`src/rtl/atom_npu_mac_sched.sv`:
```
// Round-robin scheduler sharing one serial multiplier core among NREQ requesters,
// with a watchdog that aborts jobs the core never completes.
//
// state | meaning
// IDLE  | waiting for en && a request; arbitrate and latch operands
// ISSUE | single-cycle start pulse to the core; watchdog cleared
// WAIT  | operands held; wait for core done or watchdog expiry
// RESP  | ack/resp_valid pulse to the granted requester
module atom_npu_mac_sched #(
   parameter int NREQ    = 4,
   parameter int DW      = 4,
   parameter int TIMEOUT = 16,
   localparam int IDW    = $clog2(NREQ),
   localparam int CW     = $clog2(TIMEOUT + 1)
) (
   input  logic                 clk,
   input  logic                 rst,
   input  logic                 en,
   input  logic [NREQ-1:0]      req,
   input  logic [NREQ*DW-1:0]   req_a,
   input  logic [NREQ*DW-1:0]   req_w,
   output logic [NREQ-1:0]      ack,
   output logic                 resp_valid,
   output logic [DW-1:0]        resp_data,
   output logic                 resp_err,
   output logic [IDW-1:0]       resp_id,
   output logic                 busy,
   output logic                 mul_start,
   output logic [DW-1:0]        mul_a,
   output logic [DW-1:0]        mul_w,
   input  logic [DW-1:0]        mul_result,
   input  logic                 mul_done
);

   typedef enum logic [1:0] {S_IDLE, S_ISSUE, S_WAIT, S_RESP} state_t;

   localparam logic [CW-1:0] CNT_LAST = CW'(TIMEOUT - 1);

   state_t          state;
   state_t          state_nxt;
   logic [IDW-1:0]  last;
   logic [IDW-1:0]  id;
   logic [CW-1:0]   cnt;
   logic            gnt_found;
   logic [IDW-1:0]  gnt_id;
   logic            expired;

   // Scan starts one past the last served requester, wrapping at NREQ.
   always_comb begin
      int s;
      gnt_found = 1'b0;
      gnt_id    = '0;
      for (int k = 1; k <= NREQ; k++) begin
         s = int'(last) + k;
         if (s >= NREQ) s = s - NREQ;
         if (!gnt_found && req[IDW'(s)]) begin
            gnt_found = 1'b1;
            gnt_id    = IDW'(s);
         end
      end
   end

   assign expired = (cnt == CNT_LAST);

   always_ff @(posedge clk) begin
      if (rst) state <= S_IDLE;
      else     state <= state_nxt;
   end

   always_comb begin
      state_nxt = state;
      case (state)
         S_IDLE:  if (en && gnt_found) state_nxt = S_ISSUE;
         S_ISSUE: state_nxt = S_WAIT;
         S_WAIT:  if (mul_done || expired) state_nxt = S_RESP;
         S_RESP:  state_nxt = S_IDLE;
         default: state_nxt = S_IDLE;
      endcase
   end

   // Response fields are loaded only when leaving WAIT so they hold between jobs.
   always_ff @(posedge clk) begin
      if (rst) begin
         last      <= IDW'(NREQ - 1);
         id        <= '0;
         cnt       <= '0;
         mul_a     <= '0;
         mul_w     <= '0;
         resp_data <= '0;
         resp_err  <= 1'b0;
         resp_id   <= '0;
      end else begin
         case (state)
            S_IDLE: begin
               if (en && gnt_found) begin
                  id    <= gnt_id;
                  mul_a <= req_a[gnt_id*DW +: DW];
                  mul_w <= req_w[gnt_id*DW +: DW];
               end
            end
            S_ISSUE: cnt <= '0;
            S_WAIT: begin
               if (mul_done) begin
                  resp_data <= mul_result;
                  resp_err  <= 1'b0;
                  resp_id   <= id;
               end else if (expired) begin
                  resp_data <= '0;
                  resp_err  <= 1'b1;
                  resp_id   <= id;
               end else begin
                  cnt <= cnt + 1'b1;
               end
            end
            S_RESP: last <= id;
            default: ;
         endcase
      end
   end

   always_comb begin
      ack        = '0;
      resp_valid = 1'b0;
      mul_start  = 1'b0;
      busy       = (state != S_IDLE);
      case (state)
         S_ISSUE: mul_start = 1'b1;
         S_RESP: begin
            resp_valid = 1'b1;
            ack[id]    = 1'b1;
         end
         default: ;
      endcase
   end

endmodule
```
`config.mk`:
```
export PLATFORM = asap7
export DESIGN_NAME = atom_npu_mac_sched
export DESIGN_NICKNAME = d
export VERILOG_FILES = /design/src/rtl/atom_npu_mac_sched.sv
export SDC_FILE = /design/constraint.sdc
export NUM_CORES = 1
export LEC_CHECK = 0
export BUFFER_PORTS_ARGS = -buffer_cell BUFx2_ASAP7_75t_R
export CAP_MARGIN = 20
export CORE_UTILIZATION = 39
export CORNER = BC
export CTS_CLUSTER_SIZE = 24
export DETAILED_ROUTE_END_ITERATION = 12
export PLACE_DENSITY = 0.66
export SYNTH_ARGS = -nofsm -noshare
export SYNTH_HDL_FRONTEND = slang
export SYNTH_SLANG_ARGS = --single-unit
```
`constraint.sdc`:
```
# times in ps, capacitances in fF
create_clock -name clk -period 250 [get_ports clk]
set_input_delay 50 -clock clk [delete_from_list [all_inputs] [get_ports clk]]
set_output_delay 50 -clock clk [all_outputs]
set_load 1 [all_outputs]
```
Yosys cells after proc, flatten, opt, wreduce, memory -nomap -nowiden
Cells that the tools add are included.
{"block": "totals", "out_inout_bits": 22, "elab_cells": 96, "ff_bits": 26, "input_bits": 44}
{"block": "classes", "n_mux": 41, "order_cmp": 10, "add_sub_neg": 9, "n_reduce_logical": 17, "n_eq_ne": 8, "n_shift": 2}
{"operator": "16-bit by 5-bit variable part select with 4-bit output", "count": 2}
{"operator": "2-bit two-way mux", "count": 12}
{"operator": "1-bit two-way mux", "count": 17}
{"operator": "2-bit by 4-bit less-than comparator with 1-bit output (second input constant)", "count": 4}
{"operator": "4-bit two-way mux", "count": 3}
{"operator": "5-bit two-way mux", "count": 2}
{"operator": "5-bit one-hot mux with 2 select lines", "count": 1}
{"operator": "3-bit >= comparator (second input constant)", "count": 3}
{"operator": "1-bit binary-select mux with 2-bit select", "count": 4}
{"operator": "2-bit inequality test (second input constant)", "count": 4}
{"operator": "2-bit one-hot mux with 4 select lines", "count": 1}
{"operator": "2-bit by 1-bit subtractor with 2-bit output (second input constant)", "count": 4}
{"operator": "2-bit by 2-bit adder with 3-bit output (second input constant)", "count": 2}
{"operator": "2-bit AND reduction", "count": 3}
{"operator": "2-bit nonzero test", "count": 3}
{"operator": "5-bit by 1-bit adder with 5-bit output (second input constant)", "count": 1}
{"operator": "5-bit by 4-bit == test with 1-bit output (second input constant)", "count": 1}
{"operator": "1-bit logical AND", "count": 5}
{"operator": "2-bit by 3-bit adder with 4-bit output (second input constant)", "count": 1}
{"operator": "2-bit == test (second input constant)", "count": 2}
{"operator": "4-bit by 3-bit >= comparator with 1-bit output (second input constant)", "count": 1}
{"operator": "2-bit by 1-bit adder with 3-bit output (second input constant)", "count": 1}
{"operator": "1-bit logical NOT", "count": 3}
{"operator": "2-bit by 3-bit less-than comparator with 1-bit output (second input constant)", "count": 1}
{"operator": "other kinds (6)", "count": 6}

Logic depth before layout (Yosys ltp)
{"block": "depth", "depth_word": 19, "depth_mapped": 6, "mapped_depth_nobuf": 5}

Worst setup path after synthesis
Ideal clock, no wire load.
{"block": "synth_timing", "path_type": "register to register", "from": "register last[1]", "to": "register mul_a[2]", "synth_period_minus_slack_ps": 186.3, "setup_time_ps": 15.3, "t_arrival_ps": 171.0, "stages_incl_launch_ff": 7, "path_slack_ps": 63.7, "n_path_buf": 1, "path_cell_list": "DFFHQNx1 INVx2 AND3x1 BUFx2 OA211x2 AO21x1 AO221x2"}
{"block": "synth_via", "elab_chain_len": 18, "word_cells_on_any_way": 45, "cone_classes": "add/sub: 8; order compare: 4; shift: 1; mux: 24; reduce/logical: 8"}
{"element": "start, declared", "line_no": "41", "source": "logic [IDW-1:0] last;"}
{"element": "start signal, assigned", "line_no": "84", "source": "last <= IDW'(NREQ - 1);"}
{"element": "start signal, assigned", "line_no": "115", "source": "S_RESP: last <= id;"}
{"element": "parallel branches: the longest is 18 deep, another holds 2-bit by 1-bit adder with 3-bit output"}
{"element": "end signal, assigned", "line_no": "97", "source": "mul_a <= req_a[gnt_id*DW +: DW];"}
{"element": "end, declared", "line_no": "29", "source": "output logic [DW-1:0] mul_a,"}
Parallel ways; which one is timed is not known. The select of a mux whose other input is x is not followed.
A chain may end at the register's enable or synchronous reset.

Worst setup path in the final report
{"block": "layout_timing", "from": "register last[1]", "to": "register mul_w[3]"}
{"block": "layout_via", "elab_chain_len": 18, "word_cells_on_any_way": 45, "cone_classes": "add/sub: 8; order compare: 4; shift: 1; mux: 24; reduce/logical: 8"}
{"element": "parallel branches: the longest is 18 deep, another holds 2-bit by 1-bit adder with 3-bit output"}
{"element": "end signal, assigned", "line_no": "98", "source": "mul_w <= req_w[gnt_id*DW +: DW];"}
{"element": "end, declared", "line_no": "30", "source": "output logic [DW-1:0] mul_w,"}
Parallel ways; which one is timed is not known. The select of a mux whose other input is x is not followed.

==> impl_results.md <==
* Nets at 301
* Share of layout cells above drive strength 1 at between 40% and 50%
* Synth-to-Final Area Change at 26.8%
* Critical Path End Type: register
* Hpwl dp at 392 um
* Grt total ovfl at 0
* M3 WL at 215 um
* Unique masters post-synth at 26
* Core area at approximately 58 um2
* Share of the synthesized area in the top cell type at between 30% and 40%
* Comb power frac at 30.0%
* # Max-Cap Violations at 0
* Slew Limit Headroom at 72.4%
* Antenna cells at 0
* Crit-path max FO at 17
* Psw at between 0.09 and 0.1 mW
* Slew Viols, Final at 0
* IO buf count at 65
* Clock slew seen by the registers of the worst setup and hold paths at roughly 30 ps
* Starting DRT DRC Count at 40
* Worst R2R Setup Slack at just under 40 ps
* Final ANT Viol Nets at 0
* Total number of vias at 1978
* Power share of the clock group at between 10% and 20%
* Fill cells at about 350
* # clock sinks at 26
* RSZ-0062 raised after global routing: no
* Post-Syn Area at 22.9 um2
* CTS Hold Buffers Added at 0
* Count leader, synth: INVx1
* Cell taking the most area after synthesis: DFFHQNx1
* Part of the cycle the worst path needs at 84.6%
* Routed wire length per instance at 1.60 um
* Die W at roughly 9.7 um
* Pin count of the biggest net entering global routing at 26
* Final WS setup at about 39 ps
* Layout Utilization at 50.4%
* P_leak at approximately 17 nW
* First-pass GRT wire length at roughly 800 um
* Startpoint Class: register
* Die ar. at about 93 um2
* Initial core utilization at between 30% and 40%
* Post-route M2 wirelength at between 200 and 250 um
* Int Pwr at ~0.24 mW
* Detail Route M4 WL at 59 um
* Die H at a little under 10 um
* Row cnt at 28
* Power per cell area at approximately 12000 nW/um2
* Synth top area cells: DFFHQNx1 (33%), OA211x2 (11%), AO21x1 (9.6%), AND3x1 (6.5%), INVx1 (6.1%)
* Vias/cell at ~6.4
* Flop pwr share at around 52%
* H-tree Lvls at 1
* Count of final hold-check violations at 0
* Detailed Route WL at between 400 and 500 um
* Detailed-route DRC error count at 0
* GPL Wtd Cong at around 0.51
* F_max at approximately 4.7 GHz
* RR Startpoint: last[1]
* Least-Margin Pin Slew at approximately 88 ps
* Vias in the first global route at between 1500 and 2000
* Tot GR Track Use at 6.77%
* FFs w/ async S/R, synth at 0%
* TritonCTS clock tree: done
* CTS Buffer Depth at 2
* Post-Layout Inst Area at ~29 um2
* Min-delay worst type: in -> reg
* Reg2reg path depth at 5
* Setup WS pre-CTS at ~30 ps
* Reg area at roughly 7.6 um2
* Post-CTS setup buffer count at 0
* Worst path required time at about 280 ps
* Status: finished clean
* Mapped Nets at approximately 240
* Post-synth top cells: INVx1 (32), DFFHQNx1 (26), AO21x1 (25)
* Cells resized by post-CTS repair at 0
* Area of the multi-input gates at 12.9 um2
* Crit Path Category: reg -> reg
* Clock Skew at between 2 and 3 ps
* Iteration count of the initial detailed-routing pass at 3
* WHS Endpoint: state[0]
* Switching share of power at 29.0%
* Placed Area at about 29 um2
* Synth warn at 1
* Hold path start: rst
* Num ports at between 60 and 70
* Hold path depth at 2
* CP arrival at between 200 and 250 ps
* Ys flop type: DFFHQNx1
* Register area share after synthesis at between 30% and 40%
* Fin crit period at 211 ps
* Finish-stage setup viols at 0
* Setup TNS at 0 ps
* Cts bufs inserted at 3
* FF-to-FF End: mul_w[3]
* Mapped Cells at 192
* Avg Inst Size Synth at approximately 0.12 um2
* Clock latency at the later pin of the worst-skew pair at ~36 ps
* Peak VDD IR at 0.00256 V
* Root Buffer: BUFx2
* Synth Register Bits at 26
[worst max-delay path, stage by stage (launching register included)]
cell	delay, ps
DFFHQNx1	55
INVx2	15
OAI21x1	31
OAI21x1	52
AO21x1	22
AO221x2	23
[worst max-delay path by stage]
| stage | start | endpoint | cells after the start |
|---|---|---|---|
| 6_report | last[1] | mul_w[3] | 5 |
| 5_1_grt | last[1] | mul_w[3] | 5 |
| 4_1_cts | state[1] | ack[1] | 4 |
| 3_5_place_dp | req[3] | mul_a[2] | 6 |
| 3_3_place_gp | req[3] | mul_w[3] | 6 |
| 2_1_floorplan | last[1] | mul_a[2] | 6 |
[cell families after synthesis]
family / share of synthesized area, %
DFF: 33.2
AOI/OAI and AO/OA: 37.6
buffers and inverters: 10.3
and+or+nand+nor: 18.9
[power groups by stage]
stage / combinational, mW / clock, mW / sequential [mW]
3_5_place_dp: 0.102 / 0 / 0.182
6_report: 0.102 / 0.0617 / 0.176
4_1_cts: 0.103 / 0.0631 / 0.176
3_3_place_gp: 0.102 / 0 / 0.182
2_1_floorplan: 0.0732 / 0 / 0.181
5_1_grt: 0.107 / 0.0662 / 0.176
[metal layers]
layer	up-vias	track usage (%)	share of wire, %
M7	-	0	0
M6	0	0	0
M5	0	2.74	4.6
M4	25	3.67	12
M3	104	12.0	43
M2	1027	14.9	40
M1	822	-	-
[stage by stage]
stage,std cells,hold WS [ps],total power [mW]
after CTS,311,24.0,0.341
after global routing,311,24.6,0.350
final,311,24.3,0.339
after floorplan,192,44.7,0.254
after global placement,308,47.5,0.284
after detailed placement,308,47.6,0.284
[final cells by class]
class / instances / area share (%)
multi-input combinational: 123 / 44.6
tap: 56 / 5.63
inverter: 33 / 5.03
timing repair buffer: 70 / 17.9
sequential: 26 / 26.2
clock buffer: 3 / 0.755
[cells in the final DEF (no fill, tap or decap), types with 5 or more instances in the layout]
cell type  count
NAND2x1        9
AO221x1        8
AO32x1         7
DFFHQNx1      26
AND3x1        17
BUFx3          5
AND2x2         7
INVx1         32
OA21x2         6
BUFx2         68
AO21x1        25
OA211x2       22
[state kept, by name, indices dropped and copies added (netlist names)]
signal     count
cnt            5
mul_a          4
mul_w          4
resp_data      4
id             2
last           2
resp_id        2
state          2
resp_err       1
Power figures use the tool's default switching activity.
